### config.mk
export PLATFORM = asap7
export DESIGN_NAME = bbc_mem_sched
export DESIGN_NICKNAME = d
export VERILOG_FILES = /design/src/rtl/bbc_mem_sched_pkg.sv /design/src/rtl/bbc_mem_sched_ld_fifo.sv /design/src/rtl/bbc_mem_sched.sv
export SDC_FILE = /design/constraint.sdc
export NUM_CORES = 1
export LEC_CHECK = 0
export BUFFER_PORTS_ARGS = -buffer_cell BUFx2_ASAP7_75t_R
export CORE_MARGIN = 1.2
export CORE_UTILIZATION = 25
export CORNER = TC
export DETAILED_ROUTE_END_ITERATION = 10
export PLACE_DENSITY = 0.42
export REMOVE_ABC_BUFFERS = 1
export SLEW_MARGIN = 10
export SYNTH_ARGS = -nofsm -noshare
export SYNTH_HDL_FRONTEND = slang
export SYNTH_HIERARCHICAL = 1
export SYNTH_MINIMUM_KEEP_SIZE = 0
export SYNTH_SLANG_ARGS = --single-unit
### constraint.sdc
# times in ps, capacitances in fF
create_clock -name clk_sys -period 636 [get_ports clk_sys]
set_input_delay 95.4 -clock clk_sys [delete_from_list [all_inputs] [get_ports clk_sys]]
set_output_delay 95.4 -clock clk_sys [all_outputs]
set_load 0.5 [all_outputs]
### src/rtl/bbc_mem_sched_pkg.sv
// bbc_mem_pkg: shared types and constants for the BBC SDRAM slot scheduler.
package bbc_mem_pkg;

  // Slot owner; encoding is visible on the owner port (0 IDLE .. 3 CPU).
  typedef enum logic [1:0] {
    IDLE = 2'd0,
    LOAD = 2'd1,
    VID  = 2'd2,
    CPU  = 2'd3
  } owner_t;

  typedef logic [24:0] sdram_addr_t;

  // First SDRAM address of the ROM image region.
  localparam sdram_addr_t ROM_BASE_DEFAULT = 25'h080000;

  // Loader FIFO entry: {address[24:0], data[7:0]}.
  localparam int unsigned LD_W = 33;

endpackage

### src/rtl/bbc_mem_sched_ld_fifo.sv
// bbc_ld_fifo: small synchronous FIFO buffering ROM-loader writes between slots.
// A push while full is accepted only if a pop happens in the same cycle;
// otherwise it is dropped and drop_o pulses. flush_i empties the FIFO.
module bbc_ld_fifo #(
  parameter int unsigned DEPTH = 4,
  parameter int unsigned WIDTH = 33
) (
  input  logic             clk,
  input  logic             rst,
  input  logic             push_i,
  input  logic [WIDTH-1:0] wdata_i,
  input  logic             pop_i,
  input  logic             flush_i,
  output logic [WIDTH-1:0] rdata_o,
  output logic             full_o,
  output logic             empty_o,
  output logic             drop_o
);

  localparam int unsigned AW = (DEPTH > 1) ? $clog2(DEPTH) : 1;
  localparam int unsigned CW = $clog2(DEPTH) + 1;

  logic [WIDTH-1:0] mem_q [DEPTH];
  logic [AW-1:0]    wr_q, rd_q;
  logic [CW-1:0]    cnt_q;
  logic             do_push, do_pop;

  assign full_o  = (cnt_q == CW'(DEPTH));
  assign empty_o = (cnt_q == '0);
  assign rdata_o = mem_q[rd_q];

  assign do_pop  = pop_i && !empty_o;
  assign do_push = push_i && !flush_i && (!full_o || do_pop);
  assign drop_o  = push_i && !flush_i && full_o && !do_pop;

  // Entry storage; contents need no reset since count gates visibility.
  always_ff @(posedge clk) begin
    if (do_push) mem_q[wr_q] <= wdata_i;
  end

  // Pointers wrap naturally (power-of-two depth); count tracks occupancy.
  always_ff @(posedge clk or posedge rst) begin
    if (rst) begin
      wr_q  <= '0;
      rd_q  <= '0;
      cnt_q <= '0;
    end else if (flush_i) begin
      wr_q  <= '0;
      rd_q  <= '0;
      cnt_q <= '0;
    end else begin
      if (do_push) wr_q <= wr_q + 1'b1;
      if (do_pop)  rd_q <= rd_q + 1'b1;
      cnt_q <= cnt_q + CW'(do_push) - CW'(do_pop);
    end
  end

endmodule

### src/rtl/bbc_mem_sched.sv
// bbc_mem_sched: grants each SDRAM slot (mem_sync) to the ROM loader, video or
// CPU, registers the SDRAM address/we/data mux and returns read data to the
// previous slot owner. Optional macro BBC_MEM_SCHED_ROMWP_EN write-protects
// CPU accesses at or above ROM_BASE.
module bbc_mem_sched
  import bbc_mem_pkg::*;
#(
  parameter int unsigned LD_DEPTH = 4,
  parameter sdram_addr_t ROM_BASE = ROM_BASE_DEFAULT
) (
  input  logic        clk_sys,
  input  logic        reset,
  input  logic        mem_sync,
  input  logic        phi0,
  input  logic        loader_active,
  input  logic        ld_wr,
  input  logic [24:0] ld_addr,
  input  logic [7:0]  ld_data,
  output logic        ld_full,
  output logic        ld_empty,
  output logic        ld_ovf,
  input  logic [24:0] vid_adr,
  output logic [7:0]  vid_di,
  input  logic [24:0] cpu_adr,
  input  logic        cpu_we,
  input  logic        cpu_ok,
  input  logic [7:0]  cpu_do,
  output logic [7:0]  cpu_di,
  output logic [24:0] sd_adr,
  output logic        sd_we,
  output logic [7:0]  sd_di,
  input  logic [7:0]  sd_do,
  output logic [1:0]  owner
);

  owner_t      owner_q, owner_d;
  sdram_addr_t sd_adr_q, sd_adr_d;
  logic        sd_we_q, sd_we_d;
  logic [7:0]  sd_di_q, sd_di_d;
  logic        cpu_wr_q, cpu_wr_d;
  logic [7:0]  vid_di_q, cpu_di_q;
  logic        ovf_q;

  logic            fifo_pop, fifo_flush, fifo_full, fifo_empty, fifo_drop;
  logic [LD_W-1:0] fifo_rdata;
  logic            cpu_wp;

  bbc_ld_fifo #(
    .DEPTH (LD_DEPTH),
    .WIDTH (LD_W)
  ) u_ld_fifo (
    .clk     (clk_sys),
    .rst     (reset),
    .push_i  (ld_wr),
    .wdata_i ({ld_addr, ld_data}),
    .pop_i   (fifo_pop),
    .flush_i (fifo_flush),
    .rdata_o (fifo_rdata),
    .full_o  (fifo_full),
    .empty_o (fifo_empty),
    .drop_o  (fifo_drop)
  );

`ifdef BBC_MEM_SCHED_ROMWP_EN
  assign cpu_wp = (cpu_adr >= ROM_BASE);
`else
  assign cpu_wp = 1'b0;
`endif

  // Grant decision and next slot drive, evaluated only on mem_sync.
  always_comb begin
    owner_d    = owner_q;
    sd_adr_d   = sd_adr_q;
    sd_we_d    = sd_we_q;
    sd_di_d    = sd_di_q;
    cpu_wr_d   = cpu_wr_q;
    fifo_pop   = 1'b0;
    fifo_flush = 1'b0;
    if (mem_sync) begin
      if (loader_active && !fifo_empty) begin
        owner_d  = LOAD;
        fifo_pop = 1'b1;
        sd_adr_d = fifo_rdata[32:8];
        sd_we_d  = 1'b1;
        sd_di_d  = fifo_rdata[7:0];
      end else if (loader_active) begin
        owner_d = IDLE;
        sd_we_d = 1'b0;
      end else begin
        // Leftovers after the download ended are discarded here.
        fifo_flush = !fifo_empty;
        if (!phi0) begin
          owner_d  = VID;
          sd_adr_d = vid_adr;
          sd_we_d  = 1'b0;
        end else begin
          owner_d  = CPU;
          sd_adr_d = cpu_adr;
          sd_we_d  = cpu_we && cpu_ok && !cpu_wp;
          sd_di_d  = cpu_do;
          cpu_wr_d = cpu_we;
        end
      end
    end
  end

  // Slot state and SDRAM drive registers.
  always_ff @(posedge clk_sys or posedge reset) begin
    if (reset) begin
      owner_q  <= IDLE;
      sd_adr_q <= '0;
      sd_we_q  <= 1'b0;
      sd_di_q  <= '0;
      cpu_wr_q <= 1'b0;
    end else begin
      owner_q  <= owner_d;
      sd_adr_q <= sd_adr_d;
      sd_we_q  <= sd_we_d;
      sd_di_q  <= sd_di_d;
      cpu_wr_q <= cpu_wr_d;
    end
  end

  // Read return: capture sd_do for the owner of the slot that just ended.
  always_ff @(posedge clk_sys or posedge reset) begin
    if (reset) begin
      vid_di_q <= '0;
      cpu_di_q <= '0;
    end else if (mem_sync) begin
      if (owner_q == VID) vid_di_q <= sd_do;
      if (owner_q == CPU && !cpu_wr_q) cpu_di_q <= sd_do;
    end
  end

  // Sticky overflow: dropped push or discarded leftovers.
  always_ff @(posedge clk_sys or posedge reset) begin
    if (reset) ovf_q <= 1'b0;
    else if (fifo_drop || fifo_flush) ovf_q <= 1'b1;
  end

  assign owner    = owner_q;
  assign sd_adr   = sd_adr_q;
  assign sd_we    = sd_we_q;
  assign sd_di    = sd_di_q;
  assign vid_di   = vid_di_q;
  assign cpu_di   = cpu_di_q;
  assign ld_full  = fifo_full;
  assign ld_empty = fifo_empty;
  assign ld_ovf   = ovf_q;

endmodule
==> impl_metrics.toml, run 1 <==
[floorplanning]
die_area_sq_um = 704
rows = 88
pin_count = 162
core-area_sq_um = 572
dieWidth_um = 26.5
start_util = 0.254
die_y_um = 26.5

[placement]
dpl.hpwl_um = 2490
pre_cts_slack_ps = 119
gp_congestion = 0.539
port_buffers = 161
placed_area_sq_um = 158

[critical_path]
reg2reg_from = "u_ld_fifo/cnt_q[0]"
cp-start-kind = "flop"
endpoint_kind = "flop"
worstPathArrival_ps = 594
crit_path_start = "u_ld_fifo/cnt_q[0]"
worstPathRequired_ps = 701
cp_max_fo = 100
critPathKind = "flop to flop"

[clock_network]
cts_root_buf = "BUFx8"
cts_setup_buffers = 0
cts_max_path_buffers = 2
cts_buffers = 17
cts-resized-gates = 0
cts.sinks = 193
postCtsHoldBufs = 0
clk_pin_slew_worst_paths_ps = 15
cts_tree = "done"
htree_levels = 4
insertion_delay_ps = 83

[global_route]
grt_max_degree = 135
grt_pass1_vias = 9802
grt_overflow_total = 0
grt_pass1_wl_um = 6150
track_usage = 0.0722

[finish]
area_growth_pct = 13.6
postLayoutCoreUtil = 0.289
drive_gt1_frac = 0.322
fillerInstances = 2655
finalInstanceArea_sq_um = 165
fin_nets = 1403
antennaDiodeCount = 0

[synthesis]
yosys-top-cells-area = "DFFHQNx1, DFFASRHQNx1, AO21x1"
async_reset_ff_frac = 0.316
netlist.top_cell.by_area = "DFFHQNx1"
syn_area_per_cell_sq_um = 0.127
synth.distinct_cells = 38
synth_compound_area_frac = 0.264
ys_warn_count = 33
syn-cell-area_sq_um = 146
synth_comb_area_leader = "compound AO/OA/AOI/OAI gates"
synth_seq_cells = 193
ys_seq_area_frac = 0.423
syn_inst = 1150
synthXorXnorAreaFrac = 0.00330
synthFlopType = "DFFHQNx1"
synth_top_area_frac = 0.264
yosys.area_share.simple = 0.186
synthAdderAreaFrac = 0.00140

[sta]
period_minus_slack_ps = 529
tightest_slew_ps = 281
fin_worst_skew_ps = 8.65
fin_ws_ps = 107
slew_viol_final = 0
fmax_mhz = 1890
rsz0062_at_grt = "false"
hold_viol = 0
fin_crit_sh = 0.832
slew_headroom = 0.122
setup_viol = 0

[power_and_ir_drop]
pwr-share-clk = 0.191
swShare = 0.352
leakage_nw = 125
powerDensity_mw_per_mm2 = 11800
pwr-share-comb = 0.431
p_switching_mw = 0.684
intPower_mw = 1.26
power_frac_seq = 0.378
max-vdd-ir-drop_mv = 3.32

[worst_hold_path]
holdCritPathClass = "primary input to async pin"

[detailed_routing]
drt-pass1-iter-count = 4
wire_per_inst_um = 2.86
viasPerCell = 7.28
drc = 0
ant_nets = 0
first_iter_violations = 229
vias = 10798
totalWireLength_um = 4250

[run]
max_cap_violations = 0

[status]
status = "completed"
[cell usage after synthesis, types with 3 or more instances]
master / count
BUFx6f: 9
AO22x2: 21
AO22x1: 4
XNOR2x2: 3
AND2x2: 28
DFFHQNx1: 132
OA21x2: 59
AO21x1: 148
INVx1: 195
DFFASRHQNx1: 61
OA211x2: 58
NOR2x1: 37
AO21x2: 30
AND3x1: 5
AND4x1: 99
OR3x1: 14
BUFx2: 87
NAND2x1: 58
BUFx3: 10
INVx2: 3
OR4x1: 34
AO221x1: 34
[cell families after synthesis]
family,Yosys count
xor gates and xnor gates,3
and+or+nand+nor,283
adders and majority gates,1
buffers and inverters,307
other,2
DFF,193
AOI/OAI and AO/OA,361
[worst max-delay path: stages, from the launching register on]
cell	delay, ps
DFFASRHQNx1	88
NAND3x1	42
INVx1	54
INVx5	52
AND3x2	48
NOR2x1	25
AOI211x1	35
BUFx6f	51
AND4x1	45
AO21x2	18
[power groups by stage]
stage	logic (mW)	registers (mW)	clock network [mW]
final	0.839	0.736	0.372
after CTS	0.844	0.736	0.379
after detailed placement	0.840	0.747	0
after global routing	0.892	0.744	0.390
after floorplan	0.606	0.814	0
after global placement	0.840	0.747	0
[metrics by stage]
step                      hold WS (ps)  instances  TNS (ps)  power [mW]
after floorplan                   63.8       1102    -18880        1.42
after global placement            65.4       1452         0        1.59
after detailed placement          65.3       1452         0        1.59
after CTS                         26.2       1484         0        1.96
after global routing              25.1       1484         0        2.03
final                             30.7       1484         0        1.95
[sequential cells by signal, summed over array words and instances (netlist names), 2 cells and up]
| name | flops |
|---|---|
| vid_di | 8 |
| u_ld_fifo/cnt_q | 3 |
| owner | 2 |
| sd_di | 8 |
| u_ld_fifo/rd_q | 2 |
| cpu_di | 8 |
| sd_adr | 25 |
| u_ld_fifo/wr_q | 2 |
| u_ld_fifo/mem_q | 132 |
[area by class of cell]
class                           instances  area (sq um)  share of cell area
Inverter                              200          8.94              0.0540
Multi-Input combinational cell        648          66.2               0.400
Tap cell                              176          5.13              0.0310
Tie cell                               61          2.67              0.0161
Sequential cell                       193          61.6               0.372
Clock inverter                         12          1.79              0.0108
Timing Repair Buffer                  174          13.2              0.0796
Clock buffer                           20          5.93              0.0359
[metal layers]
metal / global-route usage / up-vias / wire length, um
M1: - / 4187 / -
M2: 0.181 / 6066 / 1990
M3: 0.129 / 436 / 1840
M4: 0.0207 / 107 / 262
M5: 0.0241 / 2 / 150
M6: 0 / 0 / 0
M7: 0 / - / 0
[final timing paths]
kind,to,slack (ps),cells after the start
max in group asynchronous,sd_adr[22],456,3
min in group clk_sys,vid_di[5],37,2
min,u_ld_fifo/rd_q[0],31,2
max reg2reg,u_ld_fifo/mem_q[0][10],107,9
max,u_ld_fifo/mem_q[0][10],107,9
min reg2reg,u_ld_fifo/mem_q[0][3],65,2
[placed cells by master (no fill, tap or decap), types with 30 or more instances in the layout]
cell type	n
OA211x2	58
OR4x1	34
AO21x1	148
DFFASRHQNx1	61
AO221x1	34
TIEHIx1	61
AO21x2	30
OA21x2	59
INVx1	192
AND4x1	99
BUFx2	162
DFFHQNx1	132
NOR2x1	37
NAND2x1	58
No activity file was read; power rests on OpenSTA's default activity.
==> inputs of run 2 (changes only) <==
- PLACE_DENSITY: 0.42 -> 0.44
- clock period: 636 -> 475 ps (I/O delays scaled with it)
==> run 2 against run 1 <==
  * Utilization grew 0.15 points
  * Power grew 35%
  * Clock skew shrank 1.2 ps
  * Critical path depth is the same
  * First-iteration DRC count grew 14%
  * Sequential share of layout area shrank 0.19 points
  * Final cell count grew 1.1%
  * Non-clock buffer count grew 16
  * Design area grew 0.50%
  * Global-route usage shrank 0.13 points
  * Die area is the same
  * Sequential power grew 33%
  * Critical path type unchanged
==> impl_metrics.toml, run 2 (synthesis results as in run 1) <==
[sta]
hold_viol = 0
slew_headroom = 0.288
tns_ps = 0
tightest_slew_ps = 228
slew_viol_final = 0
period_minus_slack_ps = 432
rsz0062_at_grt = "false"
fin_crit_sh = 0.908
setup_viol = 0
fin_worst_skew_ps = 7.49
fmax_mhz = 2320
fin_ws_ps = 43.5

[critical_path]
worstPathRequired_ps = 543
critPathKind = "flop to flop"
reg2reg_from = "u_ld_fifo/cnt_q[2]"
worstPathArrival_ps = 499
regToRegEndpoint = "u_ld_fifo/mem_q[0][13]"
endpoint_kind = "flop"
cp-start-kind = "flop"
r2r_cells = 9
r2r_slack_ps = 43
cp_max_fo = 53

[global_route]
grt_max_degree = 107
track_usage = 0.0708
grt_pass1_wl_um = 6020
grt_overflow_total = 0
grt_pass1_vias = 9866

[power_and_ir_drop]
max-vdd-ir-drop_mv = 4.32
total_power_mw = 2.62
leakage_nw = 128
powerDensity_mw_per_mm2 = 15800

[placement]
port_buffers = 161
dpl.hpwl_um = 2660
gp_congestion = 0.537
pre_cts_slack_ps = 48.7

[detailed_routing]
wl_m3_um = 1860
vias = 10975
wire_per_inst_um = 2.79
highest_layer = "M5"
wl_m4_um = 320
totalWireLength_um = 4190
drt-pass1-iter-count = 4
wl_m2_um = 1840
viasPerCell = 7.32
ant_nets = 0
drc = 0
first_iter_violations = 260

[clock_network]
clk_pin_slew_worst_paths_ps = 15
cts_root_buf = "BUFx8"
postCtsHoldBufs = 0
cts-resized-gates = 0
cts_setup_buffers = 0
cts_tree = "done"
cts_buffers = 17
htree_levels = 4
cts_max_path_buffers = 2
cts.sinks = 193
insertion_delay_ps = 82

[run]
max_cap_violations = 0

[finish]
layout_common_cells = "INVx1, BUFx2, AO21x1"
seqCellArea_sq_um = 61.6
largest_register = "u_ld_fifo/mem_q"
drive_gt1_frac = 0.330
final_common_cell = "INVx1"
fillerInstances = 2681
antennaDiodeCount = 0
fin_nets = 1419
multi_input_area_sq_um = 66.2
area_growth_pct = 14.2
largest_register_ffs = 132

[floorplanning]
pin_count = 162
die_y_um = 26.5
dieWidth_um = 26.5
rows = 88
die_area_sq_um = 704
start_util = 0.254
core-area_sq_um = 572

[worst_hold_path]
holdCritPathClass = "primary input to async pin"

[status]
status = "completed"
[run 2: how the worst max path moves through the flow]
stage,from,end,slack [ps],depth (start not counted)
finish,u_ld_fifo/cnt_q[2],u_ld_fifo/mem_q[0][13],43,9
global route,u_ld_fifo/cnt_q[2],u_ld_fifo/mem_q[2][18],28,9
CTS,u_ld_fifo/cnt_q[2],u_ld_fifo/mem_q[0][24],51,8
detailed placement,u_ld_fifo/cnt_q[2],u_ld_fifo/mem_q[0][13],49,9
global placement,u_ld_fifo/cnt_q[2],u_ld_fifo/mem_q[0][20],53,9
floorplan,u_ld_fifo/cnt_q[0],u_ld_fifo/mem_q[3][0],-372,8
[run 2: power by group]
part           switching (mW)  leakage [nW]  internal (mW)
clock network           0.212          10.9          0.289
logic                   0.595          75.5          0.545
registers               0.107          41.1          0.875
total                   0.913           128           1.71
[run 2: final cells by class]
type	instances	area share
Tie cell	61	0.0160
Timing Repair Buffer	190	0.0876
Clock buffer	23	0.0380
Clock inverter	9	0.00509
Sequential cell	193	0.371
Tap cell	176	0.0309
Inverter	200	0.0537
Multi-Input combinational cell	648	0.398
[run 2: stage by stage]
| stage | hold slack [ps] | instance area (sq um) | instances | util |
|---|---|---|---|---|
| after floorplan | 63.8 | 139 | 1102 | - |
| after global placement | 65.4 | 159 | 1468 | 0.278 |
| after detailed placement | 65.4 | 159 | 1468 | 0.278 |
| after CTS | 6.37 | 166 | 1500 | 0.291 |
| after global routing | 5.30 | 166 | 1500 | 0.291 |
| final | 9.53 | 166 | 1500 | 0.291 |
[run 2: worst max-delay path, stage by stage, from the launching register on]
cell	delay, ps
DFFASRHQNx1	82
NAND3x1	33
INVx1	27
INVx5	19
AND3x2	42
NOR2x1	25
AOI211x1	34
BUFx3	68
AND4x1	44
AO21x2	18
[run 2: per-layer routing]
layer,global-route usage,vias to the layer above
M7,0,-
M6,0,0
M5,0.0237,0
M4,0.0236,112
M3,0.132,529
M2,0.168,6115
M1,-,4219
==> inputs of run 3 (changes only) <==
- CORE_ASPECT_RATIO: unset -> 0.75
==> run 3 against run 2 <==
  * Maximum frequency rose by 0.59%
  * Global-route usage barely moved
  * Worst setup slack improved by 2.5 ps
  * Non-clock buffer count rose by 3
  * Utilization rose by 0.32 points
  * Design area rose by 0.82%
  * Sequential share of layout area fell by 0.30 points
  * Hold slack got worse by 3.4 ps
  * Sequential power rose by 0.4%
  * Register-to-register slack improved by 3 ps
  * Critical path depth did not move
  * Clock power rose by 5.4%
  * Critical path type unchanged
  * Critical endpoint is now u_ld_fifo/mem_q[2][22]
==> impl_metrics.toml, run 3 (synthesis results as in run 1) <==
[status]
status = "completed"

[sta]
slew_viol_final = 0
fmax_mhz = 2330
hold_viol = 0
slew_headroom = 0.272
tightest_slew_ps = 233
fin_worst_skew_ps = 6.63
rsz0062_at_grt = "false"
period_minus_slack_ps = 429
setup_viol = 0
fin_ws_ps = 46.0
fin_crit_sh = 0.903

[clock_network]
cts_tree = "done"
cts_setup_buffers = 0
postCtsHoldBufs = 0
cts_max_path_buffers = 2
clk_pin_slew_worst_paths_ps = 16
cts_root_buf = "BUFx8"
htree_levels = 4
cts_buffers = 17
insertion_delay_ps = 81
cts.sinks = 193
cts-resized-gates = 0

[finish]
layout_common_cells = "INVx1, BUFx2, AO21x1"
largest_register_ffs = 132
drive_gt1_frac = 0.332
antennaDiodeCount = 0
fin_nets = 1422
area_growth_pct = 15.2
stdcell_count = 1518
final_common_cell = "INVx1"
largest_register = "u_ld_fifo/mem_q"

[floorplanning]
core-area_sq_um = 571
start_util = 0.255
die_area_sq_um = 705
dieWidth_um = 30.3
pin_count = 162
rows = 76
die_y_um = 23.3

[detailed_routing]
wire_per_inst_um = 2.78
first_iter_violations = 279
totalWireLength_um = 4230
vias = 11075
viasPerCell = 7.30
drt-pass1-iter-count = 5
drc = 0
ant_nets = 0

[global_route]
track_usage = 0.0710
use_m3 = 0.121
grt_pass1_vias = 9817
grt_overflow_total = 0
grt_pass1_wl_um = 6080
grt_busiest_layer = "M2"
grt_use_m2 = 0.187
grt_max_degree = 102
m4_usage = 0.0252

[power_and_ir_drop]
swShare = 0.346
leakage_nw = 129
pwr-share-comb = 0.431
max-vdd-ir-drop_mv = 3.98
power_frac_seq = 0.371
pwr-share-clk = 0.199
p_switching_mw = 0.920
total_power_mw = 2.66
intPower_mw = 1.74
powerDensity_mw_per_mm2 = 15900

[worst_hold_path]
holdCritPathClass = "primary input to async pin"

[critical_path]
worstPathRequired_ps = 547
regToRegEndpoint = "u_ld_fifo/mem_q[2][22]"
reg2reg_from = "u_ld_fifo/cnt_q[2]"
r2r_slack_ps = 46
endpoint_kind = "flop"
cp-start-kind = "flop"
critPathKind = "flop to flop"
worstPathArrival_ps = 501
cp_max_fo = 21
r2r_cells = 9

[placement]
dp_cells = 1486
dpl.hpwl_um = 2660
pre_cts_slack_ps = 53.4
gp_congestion = 0.535
port_buffers = 161

[run]
max_cap_violations = 0
[run 3: changes by cell type in the layout (fill, tap and decap cells not counted), moves of 2 or more]
cell    previous run  this run
BUFx24             0         2
BUFx3             25        27
BUFx10             5         2
BUFx6f             3         5
[run 3: power by group through the flow]
stage                     combinational (mW)  clock [mW]  sequential (mW)
after floorplan                        0.821           0             1.09
final                                   1.15       0.528            0.986
after CTS                               1.15       0.536            0.987
after global routing                    1.21       0.551            0.997
after global placement                  1.15           0             1.00
after detailed placement                1.15           0             1.00
[run 3: metal layers]
| metal | share of wire | wire length, um |
|---|---|---|
| M4 | 0.073 | 309 |
| M7 | 0 | 0 |
| M3 | 0.42 | 1760 |
| M6 | 0 | 0 |
| M5 | 0.026 | 112 |
| M2 | 0.48 | 2040 |
[run 3: worst max-delay path by stage]
stage                                  start                     end  slack, ps  depth (start not counted)
after floorplan           u_ld_fifo/cnt_q[0]   u_ld_fifo/mem_q[3][0]       -372                          8
after global placement    u_ld_fifo/cnt_q[2]      u_ld_fifo/cnt_q[2]         58                         12
after detailed placement  u_ld_fifo/cnt_q[2]      u_ld_fifo/cnt_q[2]         53                         12
after CTS                 u_ld_fifo/cnt_q[2]      u_ld_fifo/cnt_q[2]         49                         12
after global routing      u_ld_fifo/cnt_q[2]      u_ld_fifo/cnt_q[2]         29                         12
final                     u_ld_fifo/cnt_q[2]  u_ld_fifo/mem_q[2][22]         46                          9
[run 3: through the flow]
| stage | area (sq um) | hold slack [ps] | TNS, ps | utilization |
|---|---|---|---|---|
| after floorplan | 139 | 63.8 | -46303 | - |
| after global placement | 160 | 65.3 | 0 | 0.280 |
| after detailed placement | 160 | 65.2 | 0 | 0.280 |
| after CTS | 168 | 6.66 | 0 | 0.294 |
| after global routing | 168 | 3.41 | 0 | 0.294 |
| final | 168 | 6.17 | 0 | 0.294 |
[run 3: area by class of cell]
cell class / instances / area, sq um
clock buffer: 24 / 6.90
clock inverter: 8 / 0.933
fill: 2731 / 403
inverter: 200 / 8.94
multi-input combinational: 648 / 66.2
sequential: 193 / 61.6
tap: 191 / 5.57
tie: 61 / 2.67
timing repair buffer: 193 / 14.8
[run 3: critical path, stage by stage (launching register included)]
cell and delay (ps):
DFFASRHQNx1 82, NAND3x1 33, INVx1 26, INVx5 21, AND3x2 42, NOR2x1 24
AO211x2 35, OR3x1 73, BUFx6f 49, AO21x1 26
